**src/rtl/lc3_regfile_cc_if.sv**
```systemverilog
// lc3_regfile_cc_if: datapath-side signal bundle for the LC-3 register file /
// condition-code stage. The master (control/datapath) drives selects, strobes
// and the bus; the slave (register file) returns operands and flags.
interface lc3_regfile_cc_if;
  logic [15:0] IR;
  logic [15:0] main_bus;
  logic [1:0]  SR1MUX;
  logic [1:0]  DRMUX;
  logic        LD_REG;
  logic        LD_CC;
  logic        LD_BEN;
  logic [15:0] SR1;
  logic [15:0] SR2;
  logic [2:0]  NZP;
  logic        BEN;

  modport master (
    output IR, main_bus, SR1MUX, DRMUX, LD_REG, LD_CC, LD_BEN,
    input  SR1, SR2, NZP, BEN
  );

  modport slave (
    input  IR, main_bus, SR1MUX, DRMUX, LD_REG, LD_CC, LD_BEN,
    output SR1, SR2, NZP, BEN
  );
endinterface

```
**src/rtl/lc3_regfile_cc.sv**
```systemverilog
// lc3_regfile_cc: LC-3 general-purpose registers R0-R7, NZP condition codes
// and the BEN branch-enable flag. Operands SR1/SR2 are combinational reads.
// Optional feature macro: LC3_REGFILE_BYPASS_EN -- when defined, a register
// being written this cycle is forwarded from main_bus to SR1/SR2 in the same
// cycle (suppressed while rst is high).
module lc3_regfile_cc #(
  parameter int         NUM_REGS  = 8,
  parameter logic [2:0] RESET_NZP = 3'b010
) (
  input logic              clk,
  input logic              rst,
  lc3_regfile_cc_if.slave  bus
);

  // Condition codes for a bus value: exactly one of N, Z, P is set.
  function automatic logic [2:0] cc_of(input logic [15:0] v);
    logic [2:0] cc;
    if (v[15] == 1'b1) begin
      cc = 3'b100;
    end else if (v == 16'h0000) begin
      cc = 3'b010;
    end else begin
      cc = 3'b001;
    end
    return cc;
  endfunction

  logic [15:0] regs_r [NUM_REGS];
  logic [2:0]  nzp_r;
  logic        ben_r;
  logic [2:0]  sr1_idx_s;
  logic [2:0]  sr2_idx_s;
  logic [2:0]  dr_idx_s;
  logic        unused_ir_s;

  // Opcode and the middle operand field are decoded elsewhere.
  assign unused_ir_s = ^{bus.IR[15:12], bus.IR[5:3]};
  assign sr2_idx_s   = bus.IR[2:0];

  // SR1 source register select.
  always_comb begin
    sr1_idx_s = 3'd0;
    case (bus.SR1MUX)
      2'b00:   sr1_idx_s = bus.IR[11:9];
      2'b01:   sr1_idx_s = bus.IR[8:6];
      2'b10:   sr1_idx_s = 3'd6;
      2'b11:   sr1_idx_s = bus.IR[8:6];
      default: sr1_idx_s = 3'd0;
    endcase
  end

  // Destination register select (R7 for JSR/TRAP linkage, R6 for stack).
  always_comb begin
    dr_idx_s = 3'd0;
    case (bus.DRMUX)
      2'b00:   dr_idx_s = bus.IR[11:9];
      2'b01:   dr_idx_s = 3'd7;
      2'b10:   dr_idx_s = 3'd6;
      2'b11:   dr_idx_s = bus.IR[11:9];
      default: dr_idx_s = 3'd0;
    endcase
  end

  // Architectural state update; reset wins over every load strobe.
  always_ff @(posedge clk) begin
    if (rst) begin
      for (int i = 0; i < NUM_REGS; i++) begin
        regs_r[i] <= 16'h0000;
      end
      nzp_r <= RESET_NZP;
      ben_r <= 1'b0;
    end else begin
      if (bus.LD_REG) begin
        regs_r[dr_idx_s] <= bus.main_bus;
      end
      if (bus.LD_CC) begin
        nzp_r <= cc_of(bus.main_bus);
      end
      // BEN deliberately samples the pre-edge NZP, even alongside LD_CC.
      if (bus.LD_BEN) begin
        ben_r <= (bus.IR[11] & nzp_r[2]) |
                 (bus.IR[10] & nzp_r[1]) |
                 (bus.IR[9]  & nzp_r[0]);
      end
    end
  end

  // Operand read path, optionally forwarding the in-flight write.
  always_comb begin
    bus.SR1 = regs_r[sr1_idx_s];
    bus.SR2 = regs_r[sr2_idx_s];
`ifdef LC3_REGFILE_BYPASS_EN
    if (!rst && bus.LD_REG && (dr_idx_s == sr1_idx_s)) begin
      bus.SR1 = bus.main_bus;
    end else begin
      bus.SR1 = regs_r[sr1_idx_s];
    end
    if (!rst && bus.LD_REG && (dr_idx_s == sr2_idx_s)) begin
      bus.SR2 = bus.main_bus;
    end else begin
      bus.SR2 = regs_r[sr2_idx_s];
    end
`else
    bus.SR1 = regs_r[sr1_idx_s];
    bus.SR2 = regs_r[sr2_idx_s];
`endif
  end

  assign bus.NZP = nzp_r;
  assign bus.BEN = ben_r;

endmodule

```
**src/flat_wrapper.sv**
```systemverilog
// flat-port wrapper written by rule: the top's interface ports become plain ports
module lc3_regfile_cc_flat 
#(
  parameter int         NUM_REGS  = 8,
  parameter logic [2:0] RESET_NZP = 3'b010
)
  (clk, rst, bus_IR, bus_main_bus, bus_SR1MUX, bus_DRMUX, bus_LD_REG, bus_LD_CC, bus_LD_BEN, bus_SR1, bus_SR2, bus_NZP, bus_BEN);
  lc3_regfile_cc_if bus_i ();
  input logic clk;
  input logic rst;
  input wire logic [$bits(bus_i.IR)-1:0] bus_IR;
  input wire logic [$bits(bus_i.main_bus)-1:0] bus_main_bus;
  input wire logic [$bits(bus_i.SR1MUX)-1:0] bus_SR1MUX;
  input wire logic [$bits(bus_i.DRMUX)-1:0] bus_DRMUX;
  input wire logic [$bits(bus_i.LD_REG)-1:0] bus_LD_REG;
  input wire logic [$bits(bus_i.LD_CC)-1:0] bus_LD_CC;
  input wire logic [$bits(bus_i.LD_BEN)-1:0] bus_LD_BEN;
  output wire logic [$bits(bus_i.SR1)-1:0] bus_SR1;
  output wire logic [$bits(bus_i.SR2)-1:0] bus_SR2;
  output wire logic [$bits(bus_i.NZP)-1:0] bus_NZP;
  output wire logic [$bits(bus_i.BEN)-1:0] bus_BEN;
  assign bus_i.IR = bus_IR;
  assign bus_i.main_bus = bus_main_bus;
  assign bus_i.SR1MUX = bus_SR1MUX;
  assign bus_i.DRMUX = bus_DRMUX;
  assign bus_i.LD_REG = bus_LD_REG;
  assign bus_i.LD_CC = bus_LD_CC;
  assign bus_i.LD_BEN = bus_LD_BEN;
  assign bus_SR1 = bus_i.SR1;
  assign bus_SR2 = bus_i.SR2;
  assign bus_NZP = bus_i.NZP;
  assign bus_BEN = bus_i.BEN;
  lc3_regfile_cc #(.NUM_REGS(NUM_REGS), .RESET_NZP(RESET_NZP)) u_core (.clk(clk), .rst(rst), .bus(bus_i));
endmodule
```
**config.mk**
```make
export PLATFORM = ihp-sg13g2
export DESIGN_NAME = lc3_regfile_cc_flat
export DESIGN_NICKNAME = d
export VERILOG_FILES = /design/src/rtl/lc3_regfile_cc_if.sv /design/src/rtl/lc3_regfile_cc.sv /design/src/flat_wrapper.sv
export SDC_FILE = /design/constraint.sdc
export NUM_CORES = 1
export LEC_CHECK = 0
export BUFFER_PORTS_ARGS = -buffer_cell sg13g2_buf_1
export CORE_ASPECT_RATIO = 1.4
export CORE_MARGIN = 24
export CORE_UTILIZATION = 65
export DETAILED_ROUTE_END_ITERATION = 16
export GPL_TIMING_DRIVEN = 0
export HOLD_SLACK_MARGIN = 0.08
export PLACE_DENSITY = 0.91
export SKIP_LAST_GASP = 1
export SYNTH_ARGS = -nofsm -noshare
export SYNTH_HDL_FRONTEND = slang
export SYNTH_SLANG_ARGS = --single-unit
```
**constraint.sdc**
```tcl
create_clock -name clk -period 2.5 [get_ports clk]
set_input_delay 0.5 -clock clk [delete_from_list [all_inputs] [get_ports clk]]
set_output_delay 0.5 -clock clk [all_outputs]
set_load 0.01 [all_outputs]
```
==> results of run 1 <==
-- worst max path at each step --
stage / end / slack [ps]
floorplan: bus_SR1[0] / 670
global placement: bus_SR1[4] / 270
detailed placement: bus_SR1[4] / -70
CTS: bus_SR1[4] / 20
global route: bus_SR1[4] / 6
finish: bus_SR1[14] / 110
-- stage by stage --
stage               total power [mW]  hold WS, ps  TNS (ps)  instance area (sq um)
floorplan                      3.320        312.5         0                  15410
global placement               3.417        309.3         0                  15770
detailed placement             3.456        312.4    -611.1                  16160
CTS                            6.142        308.3         0                  17700
global route                   6.285        321.3         0                  17700
finish                         6.170        320.9         0                  17700
-- state kept, by name (all words and copies together) (netlist names) --
| register | cells |
|---|---|
| u_core.bus.NZP | 3 |
| u_core.bus.BEN | 1 |
| u_core.regs_r | 128 |
-- Yosys cell counts (all sizes together) --
| cell | n | area share [%] |
|---|---|---|
| nand3 | 4 | 0.25 |
| or2 | 1 | 0.063 |
| a21oi | 4 | 0.29 |
| nand4 | 1 | 0.075 |
| buf | 70 | 5.2 |
| mux2 | 208 | 26 |
| nand3b | 3 | 0.26 |
| nor2 | 4 | 0.20 |
| nor3 | 3 | 0.24 |
| tiehi | 1 | 0.050 |
| a22oi | 3 | 0.23 |
| o21ai | 3 | 0.19 |
| xor2 | 1 | 0.10 |
| nand2 | 3 | 0.15 |
| nor2b | 130 | 8.2 |
| mux4 | 48 | 13 |
| nand2b | 7 | 0.44 |
| dfrbpq | 132 | 45 |
| inv | 4 | 0.15 |
| nor4 | 6 | 0.45 |
-- per-layer routing --
| layer | vias up | global-route usage (%) | part of all wire (%) |
|---|---|---|---|
| Metal1 | 2889 | - | - |
| Metal2 | 3264 | 34.86 | 52 |
| Metal3 | 534 | 15.99 | 35 |
| Metal4 | 7 | 2.481 | 12 |
| Metal5 | - | 0 | 0.17 |
-- worst max-delay path, cell delays in order --
cell and delay (ps):
buf_1 80, nand2b_1 70, o21ai_1 90, buf_2 120
buf_2 150, buf_2 160, buf_2 200, mux2_1 220
mux4_1 200, buf_1 100
-- power groups by stage --
stage          Combinational (mW)  Clock (mW)  Sequential [mW]
4_1_cts                     0.488        2.70             2.96
2_1_floorplan               0.352           0             2.97
5_1_grt                     0.526        2.80             2.96
3_5_place_dp                0.479           0             2.98
6_report                    0.504        2.71             2.96
3_3_place_gp                0.444           0             2.97
-- cell type report --
class                           instances  area, sq um
Clock buffer                           49         1504
Tie cell                              132        958.0
Buffer                                 70        758.4
Timing Repair Buffer                  103        760.2
Clock inverter                          4        21.77
Fill cell                             700         4169
Inverter                                4        21.77
Multi-Input combinational cell        429         7207
Sequential cell                       132         6467
-- logic make-up after synthesis --
group,Yosys count
other cells,1
buf+inv,74
mux,256
compound gates,10
simple gates,162
xor+xnor,1
flops,132
-- timing repair --
item | 4_1_cts | 5_1_grt
setup endpoints to repair | 14 | 14
hold buffers | 0 | 0
resized for setup | 6 | 1
==> results_dict.tcl, run 1 <==
set metrics [dict create \
    synth_seq_area_share_pct 44.72 \
    tap_cells 0 \
    finClkSkew_ps 0.05340 \
    via_count 6694 \
    grt_pass1_wl_mm 54.76 \
    synthToLayoutAreaGrowth_pct 22.38 \
    die_x_um 174.1 \
    ys_ff_latch 132 \
    place_inst 870 \
    cp-start-kind "primary input" \
    holdCritPathClass "reg2reg" \
    max-clock-path-buffers 3 \
    p_clk_share_pct 43.9 \
    wire_per_inst_um 40.46 \
    htree_levels 5 \
    drive_gt1_share_pct 9.751 \
    ant_nets 0 \
    metal4_length_mm 4.590 \
    relSlewSlack_pct 80.09 \
    die_y_um 224.5 \
    start_util_pct 66.13 \
    crit_fanout 8 \
    grt_overflow 0 \
    synth_compound_area_share_pct 0.7019 \
    r2r_end "u_core.regs_r[5][8]" \
    core_sq_um 21870 \
    tightestPinTransition_ps 499.1 \
    finalNetCount 962 \
    worst_setup_path_end_kind "output pin" \
    clk_transition_reported_paths_ps 20 \
    sw_frac_of_total_pct 17.53 \
    syn_inst 636 \
    run_status "complete, but fails checks" \
    diodes 0 \
    portBuffers 49 \
    drv_fanout 1 \
    stdcell_count 923 \
    synth_comb_area_leader "multiplexers" \
    synth_simple_gate_area_share_pct 10.29 \
    synthXorXnorAreaFrac_pct 0.1004 \
    wl_metal3_mm 13.16 \
    gp_congestion 0.5303 \
    layout.cells.most_common "mux2_1" \
    dp_hpwl_mm 25.93 \
    crit_required_ps 2000 \
    cellPowerDensity_nw_per_um2 348.7 \
    r2r_cells 2 \
    place_ws_ps -69.63 \
    insertion_delay_ps 360 \
    max_freq_ghz 0.4184 \
    grtUsageTotal_pct 12.72 \
    synth_cell_types 26 \
    reg2reg_slack_ps 1810 \
    yosys_warnings 1 \
    avgSynthCellArea_sq_um 22.74 \
    final.period_utilization_pct 95.61 \
    cts_tree "done" \
    irDropWorstVdd_mv 9.195 \
    p_leak_nw 415.7 \
    hold_start "u_core.bus.NZP[0]" \
    die_area_sq_um 39070 \
    comb_power_share_pct 8.2 \
    grt_pass1_vias 6542 \
    grt_max_degree 17 \
    cp-startpoint "bus_IR[9]" \
    final_cell_mix "mux2_1 (208), buf_1 (134), dfrbpq_1 (132), tiehi (132), nor2b_1 (130)" \
    crit_arrival_ps 1890 \
    drc 0 \
    slew_violations 0 \
    setup_viol 0 \
    rsz0062_at_grt "false" \
    antenna_found_initial 0 \
    dr.pass1.iters 5 \
    p_sw_mw 1.082 \
    wl_metal2_mm 19.53 \
    post-cts-setup-buffers 0 \
    max_cap_viol_count 0 \
    finalHoldViolations 0 \
    cts.sinks 132 \
    finalWirelength_mm 37.35 \
    path_class "in2out" \
    timing.rr.start "u_core.regs_r[5][8]" \
    netlist_area_sq_um 14460 \
    vias_per_cell 7.252 \
    ios 77 \
    cts_root_buf "buf_8" \
    fin_crit_ps 2390 \
    seqPwrFrac_pct 47.9 \
    min_path_cells 2 \
    hold_end "u_core.bus.NZP[0]" \
    final.setup.worst_slack_ps 109.8 \
    p_int_mw 5.088 \
    synth.area.mux_share_pct 38.75 \
    failed_checks "fanout limit" \
    cts_made_buffers 49 \
    rows 46 \
    fin_util_pct 80.93 \
    drtIter0Drc 696 \
]
Power figures use the tool's default switching activity.
==> run 2: changes to the inputs <==
--- a/config.mk
+++ b/config.mk
@@ -7,12 +7,11 @@
 export LEC_CHECK = 0
 export BUFFER_PORTS_ARGS = -buffer_cell sg13g2_buf_1
 export CORE_ASPECT_RATIO = 1.4
-export CORE_MARGIN = 24
 export CORE_UTILIZATION = 65
 export DETAILED_ROUTE_END_ITERATION = 16
 export GPL_TIMING_DRIVEN = 0
 export HOLD_SLACK_MARGIN = 0.08
-export PLACE_DENSITY = 0.91
+export PLACE_DENSITY_LB_ADDON = 0.25
 export SKIP_LAST_GASP = 1
 export SYNTH_ARGS = -nofsm -noshare
 export SYNTH_HDL_FRONTEND = slang
==> run 2 against run 1 <==
Net effect:
- the flow still finishes with violations (fanout limit)
- sequential cell count is the same
- first-iteration DRC count decreased by 21%
- power is 0.52% lower
- final cell count unchanged
- sequential power about the same
- wire length decreased by 10%
- fmax is 0.11% lower
- combinational power down 2%
- clock skew increased by 4.3 ps
- register-to-register slack improved by 90 ps
- global-route usage increased by 0.67 points
- critical path depth unchanged
- largest cell class unchanged
==> results_dict.tcl, run 2 (same netlist as run 1, synthesis figures left out) <==
set metrics [dict create \
    start_util_pct 66.13 \
    grt_max_degree 17 \
    grtUsagemetal4_pct 1.213 \
    wl_metal3_mm 12.59 \
    path_class "in2out" \
    crit_required_ps 2000 \
    cts_root_buf "buf_8" \
    die_area_sq_um 34060 \
    fin_util_pct 80.93 \
    largest_register_ffs 128 \
    finalWirelength_mm 33.63 \
    core_sq_um 21870 \
    rsz0062_at_grt "false" \
    setup_viol 0 \
    place_ws_ps -108.5 \
    ios 77 \
    crit_slowest_cell "mux2_1" \
    via_count 6221 \
    final.setup.worst_slack_ps 107.1 \
    top_usage_layer "Metal2" \
    failed_checks "fanout limit" \
    grt_pass1_wl_mm 49.65 \
    diodes 0 \
    finalNetCount 962 \
    run_status "complete, but fails checks" \
    ant_nets 0 \
    finalSetupTns_ps 0 \
    grt_use_metal2_pct 36.90 \
    wire_per_inst_um 36.43 \
    htree_levels 5 \
    tap_cells 0 \
    max_cap_viol_count 0 \
    dr.pass1.iters 4 \
    grt_pass1_vias 6280 \
    max-clock-path-buffers 3 \
    irDropWorstVdd_mv 7.326 \
    metal4_length_mm 3.105 \
    finClkSkew_ps 4.305 \
    antenna_found_initial 0 \
    holdCritPathClass "reg2reg" \
    grtUsageTotal_pct 13.39 \
    fin_crit_ps 2393 \
    crit_fanout 8 \
    cts.sinks 132 \
    tightestPinTransition_ps 513.3 \
    drive_gt1_share_pct 9.751 \
    portBuffers 49 \
    crit_arrival_ps 1890 \
    vias_per_cell 6.740 \
    synthToLayoutAreaGrowth_pct 22.38 \
    insertion_delay_ps 370 \
    cellPowerDensity_nw_per_um2 346.8 \
    clk_transition_reported_paths_ps 30 \
    layout.cells.most_common "mux2_1" \
    fill_cells 738 \
    cts_tree "done" \
    die_x_um 161.1 \
    cpPeakStageDelay_ps 210 \
    metal3_usage_pct 17.79 \
    slew_violations 0 \
    final_cell_mix "mux2_1 (208), buf_1 (134), dfrbpq_1 (132), tiehi (132), nor2b_1 (130)" \
    top_register "u_core.regs_r" \
    dp_hpwl_mm 25.13 \
    cp-start-kind "primary input" \
    gp_congestion 0.5367 \
    drtIter0Drc 551 \
    critical_path.most_common_cell "buf_2" \
    worst_setup_path_end_kind "output pin" \
    wl_metal2_mm 17.92 \
    cts_made_buffers 49 \
    drv_fanout 1 \
    max_freq_ghz 0.4179 \
    rows 46 \
    grt_overflow 0 \
    final.period_utilization_pct 95.72 \
    finalHoldViolations 0 \
    die_y_um 211.5 \
    cts_hold_buffers 0 \
    p_leak_nw 409.8 \
    drc 0 \
    path_cells "buf_1, nand2b_1, o21ai_1, buf_2, buf_2, buf_2, buf_2, mux2_1, mux4_1, buf_1" \
    relSlewSlack_pct 79.53 \
]
[run 2: path summary, 6_finish.rpt]
path                                   startpoint                 to  slack, ps  depth (start not counted)
worst max-delay path                bus_SR1MUX[1]         bus_SR1[5]        110                         10
worst min-delay path            u_core.bus.NZP[0]  u_core.bus.NZP[0]        330                          2
worst max register to register  u_core.bus.NZP[1]     u_core.bus.BEN       1900                          4
worst min register to register  u_core.bus.NZP[0]  u_core.bus.NZP[0]        330                          2
[run 2: repair_timing]
action                     in CTS  in global routing
resized for setup               6                  1
setup buffers                   0                  0
setup endpoints to repair      16                 16
[run 2: final cells by class]
cell class | instances | area, sq um | area share, %
tie | 132 | 958.0 | 5.413
timing repair buffer | 103 | 760.2 | 4.296
multi-input combinational | 429 | 7207 | 40.72
inverter | 4 | 21.77 | 0.1230
clock buffer | 49 | 1504 | 8.499
sequential | 132 | 6467 | 36.54
buffer | 70 | 758.4 | 4.285
clock inverter | 4 | 21.77 | 0.1230
[run 2: power breakdown]
part           internal [mW]  switching, mW
logic                  0.259          0.235
clock network           1.90          0.788
registers               2.93         0.0270
total                   5.09           1.05
[run 2: metrics by stage]
step                      area [sq um]  cells  hold slack [ps]  power, mW
final                            17700    923            332.6      6.138
after global routing             17700    923            316.0      6.269
after CTS                        17700    923            325.5      6.127
after detailed placement         16160    870            324.6      3.456
after global placement           15770    816            309.4      3.419
after floorplan                  15410    767            312.5      3.320
[run 2: routing by layer]
layer	up-vias	share of wire [%]
Metal1	2877	-
Metal4	2	9.2
Metal5	-	0.054
Metal2	2985	53
Metal3	357	37
[run 2: critical path, delay by kind of cell]
| family | cells | cell delay (ps) |
|---|---|---|
| muxes | 2 | 410 |
| AOI/OAI and AO/OA | 1 | 100 |
| and+or+nand+nor | 1 | 80 |
| buffers and inverters | 6 | 810 |
==> run 3: changes to the inputs <==
--- a/config.mk
+++ b/config.mk
@@ -6,8 +6,9 @@
 export NUM_CORES = 1
 export LEC_CHECK = 0
 export BUFFER_PORTS_ARGS = -buffer_cell sg13g2_buf_1
-export CORE_ASPECT_RATIO = 1.4
+export CORE_ASPECT_RATIO = 0.75
 export CORE_UTILIZATION = 65
+export CTS_CLUSTER_DIAMETER = 30
 export DETAILED_ROUTE_END_ITERATION = 16
 export GPL_TIMING_DRIVEN = 0
 export HOLD_SLACK_MARGIN = 0.08
==> run 3 against run 2 <==
Net effect:
- the flow still finishes with violations (fanout limit)
- final area is 0.16% higher
- core utilization is 1.8 points higher
- power is 0.60% higher
- largest power group unchanged
==> results_dict.tcl, run 3 (same netlist as run 1, synthesis figures left out) <==
set metrics [dict create \
    synthToLayoutAreaGrowth_pct 22.58 \
    drc 0 \
    top_register "u_core.regs_r" \
    via_count 6042 \
    dp_hpwl_mm 25.18 \
    crit_arrival_ps 1930 \
    tap_cells 0 \
    clk_transition_reported_paths_ps 20 \
    seqPwrFrac_pct 47.9 \
    die_area_sq_um 34020 \
    diodes 0 \
    insertion_delay_ps 370 \
    drtIter0Drc 429 \
    fin_crit_ps 2427 \
    power.total_mw 6.175 \
    holdCritPathClass "reg2reg" \
    p_int_mw 5.091 \
    run_status "complete, but fails checks" \
    whs_ps 332.9 \
    die_y_um 164.2 \
    setup_viol 0 \
    tightestPinTransition_ps 518.7 \
    p_sw_mw 1.084 \
    path_class "in2out" \
    start_util_pct 67.46 \
    gp_congestion 0.5002 \
    max_cap_viol_count 0 \
    sw_frac_of_total_pct 17.55 \
    rows 33 \
    grt_pass1_vias 6275 \
    finalNetCount 962 \
    core_sq_um 21440 \
    post-cts-setup-buffers 0 \
    cts.sinks 132 \
    max-clock-path-buffers 3 \
    ant_nets 0 \
    grt_max_degree 17 \
    layout.cells.most_common "mux2_1" \
    portBuffers 49 \
    rsz0062_at_grt "false" \
    wire_per_inst_um 38.08 \
    largest_register_ffs 128 \
    cts_made_buffers 49 \
    vias_per_cell 6.546 \
    drv_fanout 1 \
    grt_overflow 0 \
    cellPowerDensity_nw_per_um2 348.3 \
    max_freq_ghz 0.4121 \
    slew_violations 0 \
    final_cell_mix "mux2_1 (208), buf_1 (133), dfrbpq_1 (132), tiehi (132), nor2b_1 (130)" \
    ios 77 \
    htree_levels 5 \
    dr.pass1.iters 5 \
    failed_checks "fanout limit" \
    antenna_found_initial 0 \
    crit_required_ps 2000 \
    final.setup.worst_slack_ps 73.39 \
    worst_setup_path_end_kind "output pin" \
    p_clk_share_pct 43.9 \
    fin_util_pct 82.70 \
    die_x_um 207.2 \
    finalHoldViolations 0 \
    relSlewSlack_pct 79.31 \
    cp-start-kind "primary input" \
    cts_root_buf "buf_8" \
    p_leak_nw 382.2 \
    place_ws_ps -206.0 \
    irDropWorstVdd_mv 11.28 \
    grt_pass1_wl_mm 51.48 \
    cts_tree "done" \
    final.period_utilization_pct 97.06 \
    comb_power_share_pct 8.2 \
    crit_fanout 8 \
    finalWirelength_mm 35.15 \
    finClkSkew_ps 4.585 \
    drive_gt1_share_pct 9.859 \
    grtUsageTotal_pct 14.04 \
    cts_hold_buffers 0 \
    finalSetupTns_ps 0 \
]
==> run 3: cell count changes in the layout (fill, tap and decap cells not counted) <==
cell,delta
buf_1,-1
buf_4,+5
buf_2,-4
==> run 3: critical path, stage by stage <==
cell and delay [ps]:
buf_1 80, nand2b_1 60, o21ai_1 110, buf_2 150, buf_4 160, buf_2 160
buf_4 190, mux2_1 190, mux4_1 210, buf_1 110
==> run 3: final timing paths <==
kind | to | slack [ps] | from | cells after the start
worst max-delay path | bus_SR1[9] | 70 | bus_IR[9] | 10
worst min-delay path | u_core.bus.NZP[0] | 330 | u_core.bus.NZP[0] | 2
worst max register to register | u_core.regs_r[6][5] | 1890 | u_core.regs_r[6][5] | 2
worst min register to register | u_core.bus.NZP[0] | 330 | u_core.bus.NZP[0] | 2
==> run 3: power groups by stage <==
stage / logic (mW) / clock network, mW / registers [mW]
CTS: 0.488 / 2.70 / 2.96
floorplan: 0.352 / 0 / 2.97
global route: 0.527 / 2.81 / 2.96
finish: 0.504 / 2.71 / 2.96
global placement: 0.449 / 0 / 2.97
detailed placement: 0.482 / 0 / 2.98
==> run 3: per-stage QoR <==
| step | area, sq um | cells |
|---|---|---|
| global route | 17730 | 923 |
| detailed placement | 16160 | 870 |
| CTS | 17700 | 923 |
| finish | 17730 | 923 |
| floorplan | 15410 | 767 |
| global placement | 15770 | 816 |
==> run 3: area by class of cell <==
class	count	area (sq um)
Multi-Input combinational cell	429	7207
Sequential cell	132	6467
Fill cell	700	3709
Clock buffer	49	1504
Tie cell	132	958.0
Timing Repair Buffer	103	789.3
Buffer	70	758.4
Clock inverter	4	21.77
Inverter	4	21.77
==> run 3: repair_timing <==
| action | CTS | global route |
|---|---|---|
| setup endpoints to repair | 14 | 14 |
| pin swaps | 0 | 0 |
| gates resized for setup | 9 | 4 |
==> run 3: per-layer routing <==
layer | GRT usage [%] | part of all wire (%) | wire (um)
Metal4 | 0.3705 | 4.9 | 1721
Metal5 | 0.3230 | 0.81 | 283
Metal3 | 23.06 | 46 | 16060
Metal2 | 33.45 | 49 | 17080
